## src/rtl/instruction_fetch_pkg.sv

```systemverilog
// Shared definitions for the instruction-fetch stage. IF/ID and the hazard
// unit also import NOP_INSTR from here.
package instruction_fetch_pkg;

    localparam logic [31:0] NOP_INSTR            = 32'h0000_0013;
    localparam logic [31:0] RESET_VECTOR_DEFAULT = 32'h0000_0000;
    localparam logic [31:0] INSTR_BYTES          = 32'd4;

    typedef enum logic [1:0] {
        ST_FETCH = 2'd0,
        ST_WAIT  = 2'd1,
        ST_HOLD  = 2'd2,
        ST_DROP  = 2'd3
    } fetch_state_t;

    // Word-align a byte address by clearing the two low bits.
    function automatic logic [31:0] align_word(input logic [31:0] addr);
        return addr & ~32'h0000_0003;
    endfunction

    function automatic logic is_misaligned(input logic [31:0] addr);
        return (addr & 32'h0000_0003) != 32'h0;
    endfunction

endpackage

```

## src/rtl/instruction_fetch_pc_reg.sv

```systemverilog
// Program counter register: load an aligned redirect target, step by one
// instruction, or hold. Load takes priority over increment.
module fetch_pc_reg
    import instruction_fetch_pkg::*;
#(
    parameter logic [31:0] RESET_VECTOR = RESET_VECTOR_DEFAULT
) (
    input  logic        clk,
    input  logic        rst_n,
    input  logic        load_en,
    input  logic [31:0] load_target,
    input  logic        incr_en,
    output logic [31:0] pc,
    output logic [31:0] pc_plus_four
);

    logic [31:0] pc_d;
    logic [31:0] pc_q;
    logic [31:0] pc_inc;

    // 32-bit add wraps naturally, so 32'hFFFF_FFFC steps to 0.
    assign pc_inc = pc_q + INSTR_BYTES;

    always_comb begin
        pc_d = pc_q;
        if (load_en) begin
            pc_d = align_word(load_target);
        end else if (incr_en) begin
            pc_d = pc_inc;
        end
    end

    always_ff @(posedge clk or negedge rst_n) begin
        if (!rst_n) begin
            pc_q <= RESET_VECTOR;
        end else begin
            pc_q <= pc_d;
        end
    end

    assign pc           = pc_q;
    assign pc_plus_four = pc_inc;

endmodule

```

## src/rtl/instruction_fetch.sv

```systemverilog
// Instruction-fetch stage: one outstanding imem request at a time, holds the
// returned word until IF/ID loads it, and discards responses made stale by a redirect.
module instruction_fetch
    import instruction_fetch_pkg::*;
#(
    parameter logic [31:0] RESET_VECTOR = RESET_VECTOR_DEFAULT,
    parameter logic [31:0] NOP_INSTR    = instruction_fetch_pkg::NOP_INSTR
) (
    input  logic        clk,
    input  logic        reset,
    input  logic        fetchStall,
    input  logic        redirectValid,
    input  logic [31:0] redirectTarget,
    output logic        imemReq,
    output logic [31:0] imemAddr,
    input  logic        imemReady,
    input  logic        imemRespValid,
    input  logic [31:0] imemRespData,
    output logic [31:0] pcAddress_IF,
    output logic [31:0] instructionCode_IF,
    output logic [31:0] pcPlusFour_IF,
    output logic        fetchValid_IF,
    output logic        fetchMisaligned
);

    fetch_state_t state_q;
    fetch_state_t state_d;
    logic [31:0]  instr_buf_q;
    logic [31:0]  instr_buf_d;
    logic         pc_incr;
    logic [31:0]  pc;
    logic [31:0]  pc_plus_four;

    fetch_pc_reg #(
        .RESET_VECTOR (RESET_VECTOR)
    ) u_pc_reg (
        .clk          (clk),
        .rst_n        (reset),
        .load_en      (redirectValid),
        .load_target  (redirectTarget),
        .incr_en      (pc_incr),
        .pc           (pc),
        .pc_plus_four (pc_plus_four)
    );

    always_ff @(posedge clk or negedge reset) begin
        if (!reset) begin
            state_q <= ST_FETCH;
        end else begin
            state_q <= state_d;
        end
    end

    always_ff @(posedge clk or negedge reset) begin
        if (!reset) begin
            instr_buf_q <= NOP_INSTR;
        end else begin
            instr_buf_q <= instr_buf_d;
        end
    end

    // Redirect wins over stall and response in every state; the pc load
    // itself happens in fetch_pc_reg whenever redirectValid is high.
    always_comb begin
        state_d     = state_q;
        instr_buf_d = instr_buf_q;
        pc_incr     = 1'b0;
        case (state_q)
            ST_FETCH: begin
                if (!redirectValid && imemReady) begin
                    state_d = ST_WAIT;
                end
            end
            ST_WAIT: begin
                if (redirectValid) begin
                    state_d = imemRespValid ? ST_FETCH : ST_DROP;
                end else if (imemRespValid) begin
                    instr_buf_d = imemRespData;
                    state_d     = ST_HOLD;
                end
            end
            ST_HOLD: begin
                if (redirectValid) begin
                    state_d = ST_FETCH;
                end else if (!fetchStall) begin
                    pc_incr = 1'b1;
                    state_d = ST_FETCH;
                end
            end
            ST_DROP: begin
                // A stale response frees the port even if a new redirect
                // lands in the same cycle; otherwise we would wait forever.
                if (imemRespValid) begin
                    state_d = ST_FETCH;
                end
            end
            default: begin
                state_d = ST_FETCH;
            end
        endcase
    end

    // Gating with reset keeps imemReq and the misalignment pulse low
    // combinationally for the whole time reset is held.
    always_comb begin
        imemReq            = 1'b0;
        fetchValid_IF      = 1'b0;
        instructionCode_IF = NOP_INSTR;
        fetchMisaligned    = 1'b0;
        if (reset) begin
            imemReq         = (state_q == ST_FETCH) && !redirectValid;
            fetchMisaligned = redirectValid && is_misaligned(redirectTarget);
        end
        if ((state_q == ST_HOLD) && !redirectValid) begin
            fetchValid_IF      = 1'b1;
            instructionCode_IF = instr_buf_q;
        end
    end

    assign imemAddr      = pc;
    assign pcAddress_IF  = pc;
    assign pcPlusFour_IF = pc_plus_four;

endmodule
```

## config.mk

```make
export PLATFORM = ihp-sg13g2
export DESIGN_NAME = instruction_fetch
export DESIGN_NICKNAME = d
export VERILOG_FILES = /design/src/rtl/instruction_fetch_pkg.sv /design/src/rtl/instruction_fetch_pc_reg.sv /design/src/rtl/instruction_fetch.sv
export SDC_FILE = /design/constraint.sdc
export NUM_CORES = 1
export LEC_CHECK = 0
export ABC_AREA = 1
export BUFFER_PORTS_ARGS = -buffer_cell sg13g2_buf_1
export CORE_MARGIN = 17
export CORE_UTILIZATION = 43
export CTS_CLUSTER_DIAMETER = 30
export DETAILED_ROUTE_END_ITERATION = 10
export GPL_TIMING_DRIVEN = 0
export PLACE_DENSITY = 0.83
export REMOVE_ABC_BUFFERS = 1
export SYNTH_ARGS = -nofsm -noshare
export SYNTH_HDL_FRONTEND = slang
export SYNTH_SLANG_ARGS = --single-unit
```

## constraint.sdc

```tcl
create_clock -name clk -period 2.9 [get_ports clk]
set_input_delay 0.725 -clock clk [delete_from_list [all_inputs] [get_ports clk]]
set_output_delay 0.725 -clock clk [all_outputs]
set_load 0.005 [all_outputs]
```

Word-level counts from Yosys, hierarchy flattened --
Index checks and enable logic that the tools add are counted.
Operators by class: add/subtract/negate cells 1, $mul 0, div/mod/pow operators 0, $lt $le $gt $ge 0, equality and inequality tests 7, shifts and indexed selects 0, mux-type cells 17, bitwise logic cells 1, reductions and logical operators 10
Operators with widths (count):
- two-way mux 32 bit | 3
- adder 32 x 3 -> 32 bit, second input constant | 1
- nonzero test 32 bit | 1
- two-way mux 2 bit | 7
- one-hot mux 2 bit (4 select lines) | 1
- two-way mux 1 bit | 6
- != test 3 bit, second input constant | 2
- equality test 2 bit, second input constant | 2
- logical AND 1 bit | 4
- != test 2 bit, second input constant | 2
- AND reduction 4 bit | 1
- AND reduction 3 bit | 1
- equality test 2 x 1 -> 1 bit, second input constant | 1
- logical NOT 2 bit | 1
- nonzero test 2 bit | 1
- logical NOT 1 bit | 1
- inverter 1 bit | 1
Word-level totals: register bits after elaboration 66, latch bits 0, memory bits (writable) 0, memory bits (read-only) 0, input port bits 70, output and inout bits 131, word-level logic and storage cells 39, memories 0

Depth between registers and ports, before layout --
Gate-level depths: netlist (run 1).
depth after elaboration 5, mapped depth 15, mapped depth without buffers 15

Modules after synthesis --
A second synthesis (run 1) with hierarchy kept.
Unflattened totals: cells, all modules 407, area, all modules 6400.1 µm²
By module, submodules not included:
- instruction_fetch | times used 1, cells an instance 183, area an instance 3200.6 µm², sequential area each 1665.6 µm²
- fetch_pc_reg | times used 1, cells an instance 224, area an instance 3199.5 µm², sequential area each 1469.7 µm²

Least setup slack after synthesis (run 1) --
Ideal clock, no wire load.
path kind register to output, start point reg u_pc_reg.pc_q[2] (netlist: u_pc_reg.pc[2]), end point out pcPlusFour_IF[31], arrival 2.315 ns, required time 2.175 ns, setup slack -0.140 ns, stages on the path, launching flop included 14, buffers on the path 0, path through dfrbpq_1 -> nand3_1 -> nor3_2 -> nand4_1 -> nor3_2 -> nand4_1 -> nor3_2 -> nand4_1 -> nor3_2 -> nand4_1 -> nor3_2 -> nand3_1 -> nand2b_2 -> and2_1
On the way: cells in the longest elaborated chain, start to end 1
Ends and longest elaborated chain:
- start: declaration | RTL line instruction_fetch_pc_reg.sv:18 | logic [31:0] pc_q;
- start signal: assignment | RTL line instruction_fetch_pc_reg.sv:37 | pc_q <= pc_d;
- adder 32 x 3 -> 32 bit | RTL line instruction_fetch_pc_reg.sv:22 | assign pc_inc = pc_q + INSTR_BYTES;
- end: declaration | RTL line instruction_fetch.sv:21 | output logic [31:0] pcPlusFour_IF,
Every way passes these cells.

Final worst setup path (run 1) --
start point reg u_pc_reg.pc_q[2] (netlist: u_pc_reg.pc[2]), end point out pcPlusFour_IF[30]
The elaborated chain is that of the path after synthesis.

==> flow_metrics.py, run 1 <==
metrics = {
    "power_and_ir_drop": {
        "p_per_area_mw_per_mm2": 358,
        "seqPwrFrac_pct": 56.2,
        "comb_power_share_pct": 22.3,
        "leakagePower_nw": 386,
        "switching_share_pct": 21.9,
        "peakVddDrop_uv": 10600,
        "switchingPower_mw": 0.666,
        "finalPower_mw": 3.05,
        "cellInternalPower_mw": 2.38,
        "clkPwrFrac_pct": 21.4,
    },
    "drt": {
        "drc": 0,
        "first_iter_violations": 212,
        "postRouteAntennaNets": 0,
        "wl_per_cell_um": 27.4,
        "finalWirelength_um": 18000,
        "vias_per_cell": 5.46,
        "dr.pass1.iters": 4,
        "vias": 3580,
    },
    "global_route": {
        "antenna_found_initial": 0,
        "track_usage_pct": 10.6,
        "grt_max_degree": 17,
        "grt_pass1_vias": 3780,
        "grt_pass1_wl_um": 28000,
        "grt-ovfl-total": 0,
    },
    "worst_hold_path": {
        "min_to": "instr_buf_q[4]$_DFFE_PN1P_",
        "hold_start": "instr_buf_q[4]$_DFFE_PN1P_",
        "holdPathStages": 2,
        "min_path_type": "reg2reg",
    },
    "timing": {
        "finalHoldViolCount": 0,
        "fin_setup_tns_ns": -1.85,
        "rsz0062_at_grt": "yes",
        "fanout_violations": 1,
        "maxSlewViolCount": 0,
        "slew_headroom_pct": 90.0,
        "tightestPinTransition_ns": 0.251,
        "period_needed_ns": 3.22,
        "max_freq_ghz": 0.311,
        "timing.final.ws_setup_ns": -0.318,
        "skew_ns": 0.00463,
        "min_period_over_period_pct": 111,
        "setup_viol": 9,
    },
    "critical_path": {
        "worst_setup_path_end_kind": "primary output",
        "worstRegToRegCells": 26,
        "timing.rr.end": "u_pc_reg.pc[16]$_DFFE_PN0P_",
        "worstPathArrival_ns": 2.49,
        "path_buf_inv": 5,
        "crit_top_cell": "nor3_2",
        "slowest_stage": "dfrbpq_2",
        "r2r_setup_slack_ns": 0.48,
        "r2r-start": "u_pc_reg.pc[2]$_DFFE_PN0P_",
        "critPathKind": "reg2out",
        "crit_family": "simple AND/OR/NAND/NOR gates",
        "critPathRequiredTime_ns": 2.17,
        "start_kind": "flop",
        "max_stage_delay_ns": 0.18,
        "critPathMaxFanout": 4,
        "crit_chain": "nand3_1 -> nor3_2 -> nand4_1 -> buf_2 -> nor3_2 -> nand4_1 -> buf_1 -> nor3_2 -> nand4_1 -> nor3_2 -> nand4_1 -> buf_2 -> nor3_2 -> buf_2 -> nand2_2 -> nand2b_1 -> and2_1 -> buf_2",
    },
    "final_layout": {
        "fill_cells": 789,
        "drive_gt1_share_pct": 10.4,
        "antennaDiodeCount": 0,
        "nets": 728,
        "stdcell_count": 656,
        "area_growth_syn_to_layout_pct": 37.4,
    },
    "run": {
        "drv_cap": 0,
    },
    "synth": {
        "synth.cell_area_mm2": 0.00620,
        "ys_top_cells_by_count": "dfrbpq_1, inv_1, buf_1, nor2b_1",
        "synthDistinctLibCells": 25,
        "syn_inst": 392,
        "yosysWarnings": 1,
        "synth_area_leader_cell": "dfrbpq_1",
        "synth_ff_type": "dfrbpq_1",
        "ys_seq_area_share_pct": 50.6,
        "synth_most_common_cell": "dfrbpq_1",
        "yosys-top-cells-area": "dfrbpq_1, mux2_1, buf_1",
        "avgSynthCellArea_um2": 15.8,
        "synth-seq-cells": 64,
        "synth_top_area_share_pct": 50.6,
    },
    "cts": {
        "ctsLongestPathBuffers": 2,
        "holdBufCountCts": 0,
        "cts_buffers": 17,
        "cts.sinks": 64,
        "worstSkewPairLatency_ns": 0.33,
        "clk_pin_slew_ns": 0.03,
        "cts_tree": "built",
        "root_buffer": "buf_4",
        "htreeDepth": 4,
    },
    "placed_design": {
        "io_buffers": 194,
        "dpl.hpwl_um": 13800,
        "placed_cells": 573,
        "gp_congestion": 0.555,
    },
    "floorplan": {
        "die_h_um": 154,
        "die-area_mm2": 0.0237,
        "die_w_um": 154,
        "pin_count": 201,
        "num_rows": 31,
        "core-area_mm2": 0.0140,
        "tapCellCount": 0,
        "initial_core_util_pct": 44.3,
    },
    "outcome": {
        "violations": "fanout limit, setup timing",
        "status": "complete, but fails checks",
    },
}
routing by layer:
metal | global-route usage (%) | vias to the layer above | wire length, um
Metal1 | - | 1830 | -
Metal2 | 30.2 | 1655 | 10400
Metal3 | 13.7 | 95 | 6800
Metal4 | 0.809 | 0 | 774
Metal5 | 0 | - | 0
power by group through the flow:
stage	sequential [mW]	clock (mW)	combinational, mW
floorplan	1.69	0	0.382
global route	1.74	0.698	0.756
detailed placement	1.72	0	0.637
global placement	1.71	0	0.604
CTS	1.71	0.663	0.678
finish	1.71	0.653	0.680
flip-flops by register name (all words and copies together), names as in the netlist:
name         cells
instr_buf_q     32
u_pc_reg.pc     30
state_q          2
cell type report:
cell class | instances | area (um^2) | share of cell area, %
inverters | 51 | 287 | 3.37
tie cells | 6 | 43.5 | 0.511
multi-input cells | 224 | 2450 | 28.8
clock buffers | 17 | 392 | 4.60
repair buffers | 294 | 2200 | 25.9
flip-flops and latches | 64 | 3140 | 36.9
logic make-up after synthesis:
| logic type | count (synthesis) | share of synthesized area [%] |
|---|---|---|
| XOR/XNOR | 14 | 3.28 |
| AND/OR/NAND/NOR | 116 | 16.3 |
| flip-flops | 64 | 50.6 |
| other | 1 | 0.117 |
| buffers and inverters | 103 | 10.8 |
| AO/OA/AOI/OAI | 65 | 10.4 |
| multiplexers | 29 | 8.49 |
per-stage QoR:
stage	util [%]	cell area (um^2)	setup slack [ns]	hold WS, ns
finish	60.8	8520	-0.318	0.300
floorplan	-	5840	-0.152	0.268
global placement	51.8	7250	-0.749	0.278
CTS	61.8	8660	-0.424	0.304
global route	60.8	8520	-0.594	0.325
detailed placement	53.5	7500	-0.933	0.299
cells in the final DEF, fill, tap and decap left out, types with 5 or more instances in the layout:
| cell | instances |
|---|---|
| buf_1 | 272 |
| dfrbpq_1 | 60 |
| inv_1 | 48 |
| nor2b_1 | 34 |
| o21ai_1 | 30 |
| mux2_1 | 29 |
| nand2_1 | 27 |
| a22oi_1 | 27 |
| buf_2 | 20 |
| buf_8 | 18 |
| nor2_1 | 13 |
| xnor2_1 | 10 |
| nor2_2 | 9 |
| nand3_1 | 7 |
| nor3_2 | 6 |
| tielo | 6 |
| nand4_1 | 5 |
worst max path at each step:
| stage | slack [ns] | to | start | cells past startpoint |
|---|---|---|---|---|
| 2_1_floorplan | -0.15 | pcPlusFour_IF[31] | u_pc_reg.pc[2]$_DFFE_PN0P_ | 13 |
| 3_3_place_gp | -0.75 | pcPlusFour_IF[31] | u_pc_reg.pc[2]$_DFFE_PN0P_ | 14 |
| 3_5_place_dp | -0.93 | pcPlusFour_IF[31] | u_pc_reg.pc[2]$_DFFE_PN0P_ | 14 |
| 4_1_cts | -0.42 | pcPlusFour_IF[29] | u_pc_reg.pc[3]$_DFFE_PN0P_ | 15 |
| 5_1_grt | -0.59 | pcPlusFour_IF[30] | u_pc_reg.pc[2]$_DFFE_PN0P_ | 18 |
| 6_report | -0.32 | pcPlusFour_IF[30] | u_pc_reg.pc[2]$_DFFE_PN0P_ | 18 |
tightest hold or removal path: stages, from the launching register on:
cell      delay, ns
dfrbpq_1       0.18
nand2_1        0.04
o21ai_1        0.04
timing repair:
| action | 4_1_cts | 5_1_grt |
|---|---|---|
| gates resized for setup | 24 | 25 |
| setup buffers | 100 | 15 |
| pin swaps | 15 | 16 |
| setup endpoints to repair | 20 | 33 |
Note: power is estimated with default switching activity, not from simulation.
==> run 2: changes to the inputs <==
--- a/constraint.sdc
+++ b/constraint.sdc
@@ -3,2 +3,2 @@
 set_output_delay 0.725 -clock clk [all_outputs]
-set_load 0.005 [all_outputs]
+set_load 0.02 [all_outputs]
==> flow_metrics.py, run 2 (synthesis gave the netlist of run 1 again) <==
metrics = {
    "critical_path": {
        "max_stage_delay_ns": 0.18,
        "critPathRequiredTime_ns": 2.17,
        "path_buf_inv": 6,
        "critPathMaxFanout": 4,
        "crit_top_cell": "nor3_2",
        "critPathKind": "reg2out",
        "slowest_stage": "dfrbpq_2",
        "crit_chain": "nand3_1 -> nor3_2 -> nand4_1 -> buf_2 -> nor3_2 -> nand4_1 -> buf_2 -> nor3_2 -> nand4_1 -> nor3_2 -> nand4_1 -> buf_2 -> nor3_2 -> buf_1 -> nand3_1 -> buf_1 -> and2_1 -> buf_2",
        "worst_setup_path_end_kind": "primary output",
        "crit_family": "simple AND/OR/NAND/NOR gates",
        "worstPathArrival_ns": 2.61,
        "start_kind": "flop",
    },
    "placed_design": {
        "gp_congestion": 0.555,
        "io_buffers": 194,
        "dpl.hpwl_um": 13800,
        "placed_cells": 573,
    },
    "power_and_ir_drop": {
        "switchingPower_mw": 0.817,
        "comb_power_share_pct": 27.0,
        "clkPwrFrac_pct": 20.2,
        "seqPwrFrac_pct": 52.8,
        "p_per_area_mw_per_mm2": 363,
        "peakVddDrop_uv": 4800,
        "cellInternalPower_mw": 2.43,
        "leakagePower_nw": 372,
        "switching_share_pct": 25.2,
    },
    "cts": {
        "root_buffer": "buf_4",
        "holdBufCountCts": 0,
        "cts_buffers": 17,
        "clk_pin_slew_ns": 0.03,
        "cts.sinks": 64,
        "ctsLongestPathBuffers": 2,
        "cts_tree": "built",
        "worstSkewPairLatency_ns": 0.33,
        "htreeDepth": 4,
    },
    "floorplan": {
        "die_h_um": 154,
        "die-area_mm2": 0.0237,
        "num_rows": 31,
        "pin_count": 201,
        "core-area_mm2": 0.0140,
        "initial_core_util_pct": 44.3,
        "tapCellCount": 0,
        "die_w_um": 154,
    },
    "final_layout": {
        "layout_common_cells": "buf_1, dfrbpq_1, inv_1",
        "antennaDiodeCount": 0,
        "nets": 756,
        "stdcell_count": 684,
        "drive_gt1_share_pct": 12.7,
        "postLayoutCoreUtil_pct": 63.8,
        "area_growth_syn_to_layout_pct": 44.0,
        "top_register": "instr_buf_q",
        "final_common_cell": "buf_1",
        "largest_reg_flops": 32,
    },
    "global_route": {
        "metal4_usage_pct": 1.02,
        "antenna_found_initial": 0,
        "use_metal2_pct": 32.5,
        "grtUsagemetal3_pct": 14.0,
        "grt.busiest_layer": "Metal2",
        "grt_max_degree": 17,
        "grt_pass1_vias": 4026,
        "grt_pass1_wl_um": 29900,
        "track_usage_pct": 11.3,
        "grt-ovfl-total": 0,
    },
    "timing": {
        "fin_setup_tns_ns": -2.45,
        "min_period_over_period_pct": 115,
        "timing.final.ws_setup_ns": -0.431,
        "setup_viol": 11,
        "finalHoldViolCount": 0,
        "rsz0062_at_grt": "yes",
        "fanout_violations": 1,
        "holdWs_ns": 0.300,
        "skew_ns": 0.00288,
        "max_freq_ghz": 0.300,
        "period_needed_ns": 3.33,
        "slew_headroom_pct": 90.3,
        "tightestPinTransition_ns": 0.244,
        "maxSlewViolCount": 0,
    },
    "outcome": {
        "status": "complete, but fails checks",
        "violations": "fanout limit, setup timing",
    },
    "drt": {
        "finalWirelength_um": 19300,
        "first_iter_violations": 252,
        "dr.pass1.iters": 4,
        "vias": 3791,
        "wl_per_cell_um": 28.2,
        "postRouteAntennaNets": 0,
        "vias_per_cell": 5.54,
        "drc": 0,
    },
    "run": {
        "drv_cap": 0,
    },
    "worst_hold_path": {
        "min_path_type": "reg2reg",
    },
}
-- run 2: per-layer routing --
layer / vias up / routed length (um) / share of wire [%]
Metal5: - / 0 / 0
Metal4: 0 / 1070 / 5.5
Metal3: 145 / 7050 / 37
Metal2: 1761 / 11100 / 58
Metal1: 1885 / - / -
-- run 2: worst register-to-register path, delay by kind of cell (launching register included) --
family | cells | stage delay (ns)
buffers and inverters | 18 | 1.45
flip-flops | 1 | 0.18
AND/OR/NAND/NOR | 13 | 1.43
-- run 2: path summary, 6_finish.rpt --
check                                            from                          end  depth (start not counted)  slack, ns
setup / recovery           u_pc_reg.pc[2]$_DFFE_PN0P_            pcPlusFour_IF[30]                         18      -0.43
hold / removal             instr_buf_q[4]$_DFFE_PN1P_   instr_buf_q[4]$_DFFE_PN1P_                          2       0.30
setup reg to reg           u_pc_reg.pc[2]$_DFFE_PN0P_  u_pc_reg.pc[31]$_DFFE_PN0P_                         31      -0.31
hold reg to reg            instr_buf_q[4]$_DFFE_PN1P_   instr_buf_q[4]$_DFFE_PN1P_                          2       0.30
max in group asynchronous                       reset  instr_buf_q[22]$_DFFE_PN0P_                          4       1.54
min in group asynchronous                       reset  instr_buf_q[31]$_DFFE_PN0P_                          2       0.77
-- run 2: final cells by class --
| class | instances | area (um^2) |
|---|---|---|
| timing repair buffer | 322 | 2600 |
| inverter | 51 | 298 |
| fill | 757 | 5070 |
| sequential | 64 | 3140 |
| clock buffer | 17 | 392 |
| multi-input combinational | 224 | 2460 |
| tie | 6 | 43.5 |
-- run 2: through the flow --
stage	total power, mW	setup slack [ns]	area, um^2
detailed placement	2.49	-0.978	7500
global placement	2.45	-0.794	7250
global route	3.39	-0.671	8930
finish	3.24	-0.431	8930
floorplan	2.21	-0.330	5840
CTS	3.23	-0.463	9060
-- run 2: power groups by stage --
stage | logic [mW] | clock network, mW | registers [mW]
4_1_cts | 0.855 | 0.663 | 1.71
6_report | 0.876 | 0.655 | 1.71
5_1_grt | 0.950 | 0.697 | 1.74
3_5_place_dp | 0.773 | 0 | 1.72
2_1_floorplan | 0.448 | 0 | 1.76
3_3_place_gp | 0.739 | 0 | 1.71
-- run 2: timing repair --
action,in CTS,in global routing
gates resized for setup,43,38
cloned,0,0
pin swaps,18,20
setup buffers,176,23
setup endpoints to repair,21,36
==> run 3: changes to the inputs <==
Settings changed: CORE_ASPECT_RATIO from default to 1.5.
==> flow_metrics.py, run 3 (synthesis gave the netlist of run 1 again) <==
metrics = {
    "outcome": {
        "status": "complete, but fails checks",
        "violations": "fanout limit, setup timing",
    },
    "final_layout": {
        "nets": 722,
        "fin_area_mm2": 0.00886,
        "top_register": "instr_buf_q",
        "layout_common_cells": "buf_1, dfrbpq_1, inv_1",
        "drive_gt1_share_pct": 9.85,
        "final_common_cell": "buf_1",
        "largest_reg_flops": 32,
        "postLayoutCoreUtil_pct": 63.3,
        "fill_cells": 685,
        "area_growth_syn_to_layout_pct": 42.8,
        "antennaDiodeCount": 0,
        "stdcell_count": 650,
    },
    "power_and_ir_drop": {
        "peakVddDrop_uv": 3230,
        "finalPower_mw": 3.71,
        "leakagePower_nw": 389,
        "p_per_area_mw_per_mm2": 419,
    },
    "floorplan": {
        "num_rows": 38,
        "tapCellCount": 0,
        "initial_core_util_pct": 44.3,
        "die-area_mm2": 0.0239,
        "die_w_um": 132,
        "core-area_mm2": 0.0140,
        "pin_count": 201,
        "die_h_um": 181,
    },
    "placed_design": {
        "placed_cell_area_mm2": 0.00752,
        "dpl.hpwl_um": 14000,
        "gp_congestion": 0.575,
        "io_buffers": 194,
        "placed_cells": 576,
    },
    "critical_path": {
        "worst_setup_path_end_kind": "primary output",
        "r2r-start": "u_pc_reg.pc[4]$_DFFE_PN0P_",
        "timing.rr.end": "u_pc_reg.pc[28]$_DFFE_PN0P_",
        "critical_path.startpoint": "u_pc_reg.pc[4]$_DFFE_PN0P_",
        "worstSetupEndpoint": "pcPlusFour_IF[30]",
        "worstRegToRegCells": 20,
        "start_kind": "flop",
        "worstPathArrival_ns": 2.51,
        "critPathKind": "reg2out",
        "r2r_setup_slack_ns": 0.29,
        "critPathRequiredTime_ns": 2.17,
        "critPathMaxFanout": 4,
    },
    "drt": {
        "dr.pass1.iters": 4,
        "vias_per_cell": 5.75,
        "postRouteAntennaNets": 0,
        "finalWirelength_um": 19000,
        "vias": 3735,
        "drc": 0,
        "first_iter_violations": 288,
        "wl_per_cell_um": 29.3,
    },
    "timing": {
        "skew_ns": 0.00428,
        "fin_setup_tns_ns": -1.87,
        "finalHoldViolCount": 0,
        "period_needed_ns": 3.24,
        "rsz0062_at_grt": "yes",
        "slew_headroom_pct": 90.1,
        "max_freq_ghz": 0.309,
        "maxSlewViolCount": 0,
        "fanout_violations": 1,
        "tightestPinTransition_ns": 0.248,
        "min_period_over_period_pct": 112,
        "setup_viol": 9,
        "timing.final.ws_setup_ns": -0.337,
    },
    "cts": {
        "cts.sinks": 64,
        "htreeDepth": 4,
        "cts_buffers": 17,
        "worstSkewPairLatency_ns": 0.29,
        "clk_pin_slew_ns": 0.03,
        "ctsLongestPathBuffers": 2,
        "root_buffer": "buf_8",
        "holdBufCountCts": 0,
        "cts_tree": "built",
    },
    "global_route": {
        "track_usage_pct": 10.9,
        "grt_pass1_wl_um": 28400,
        "grt_pass1_vias": 3732,
        "grt_max_degree": 17,
        "grt-ovfl-total": 0,
        "antenna_found_initial": 0,
    },
    "worst_hold_path": {
        "hold_start": "instr_buf_q[4]$_DFFE_PN1P_",
        "min_path_type": "reg2reg",
    },
    "run": {
        "drv_cap": 0,
    },
}
[run 3: changes by cell type in the layout (fill, tap and decap cells not counted), moves of 2 or more]
cell / change
buf_8: -23
buf_1: -18
buf_16: +16
buf_2: -8
nor2_1: +6
nor2_2: -6
nand2_1: -2
nand2_2: +2
[run 3: report_power, final]
part           internal (mW)  switching [mW]
clock network          0.823           0.320
logic                  0.397           0.450
registers               1.59           0.133
[run 3: timing repair]
action,in CTS,in global routing
endpoints found under the hold margin,0,0
pin swaps,11,16
setup buffers,58,25
gates resized for setup,21,25
endpoints found under the setup margin,49,51
[run 3: per-stage QoR]
stage	hold slack, ns	setup WS, ns
CTS	0.298	-0.493
floorplan	0.268	-0.330
finish	0.296	-0.337
global route	0.317	-0.594
global placement	0.282	-0.817
detailed placement	0.284	-0.988
[run 3: per-layer routing]
metal	vias to the layer above	global-route usage, %	routed length, um
Metal1	1814	-	-
Metal2	1771	28.3	9900
Metal3	150	15.4	8040
Metal4	0	1.45	1080
Metal5	-	0	0
[run 3: how the worst min path moves through the flow]
| stage | end | slack (ns) | depth (start not counted) |
|---|---|---|---|
| after floorplan | instr_buf_q[0]$_DFFE_PN1P_ | 0.27 | 2 |
| after global placement | instr_buf_q[4]$_DFFE_PN1P_ | 0.28 | 2 |
| after detailed placement | instr_buf_q[0]$_DFFE_PN1P_ | 0.28 | 2 |
| after CTS | instr_buf_q[4]$_DFFE_PN1P_ | 0.30 | 2 |
| after global routing | instr_buf_q[4]$_DFFE_PN1P_ | 0.32 | 2 |
| final | instr_buf_q[4]$_DFFE_PN1P_ | 0.30 | 2 |
[run 3: final cells by class]
| class | instances | area [um^2] | area share, % |
|---|---|---|---|
| flip-flops and latches | 64 | 3140 | 35.5 |
| multi-input cells | 224 | 2440 | 27.5 |
| repair buffers | 288 | 2200 | 24.9 |
| clock buffers | 17 | 749 | 8.46 |
| tie cells | 6 | 43.5 | 0.492 |
| inverters | 51 | 281 | 3.18 |
[run 3: critical path, stage by stage (launching register included)]
cell and delay, ns:
dfrbpq_2 0.19, nand3_1 0.14, nor3_2 0.10, buf_1 0.10, nand4_1 0.16, nor3_2 0.13
nand4_1 0.16, nor3_2 0.12, nand4_1 0.16, nor3_2 0.12, nand4_1 0.18, nor3_2 0.18
buf_2 0.15, nand2_2 0.05, nand2b_1 0.05, and2_2 0.12, buf_8 0.08
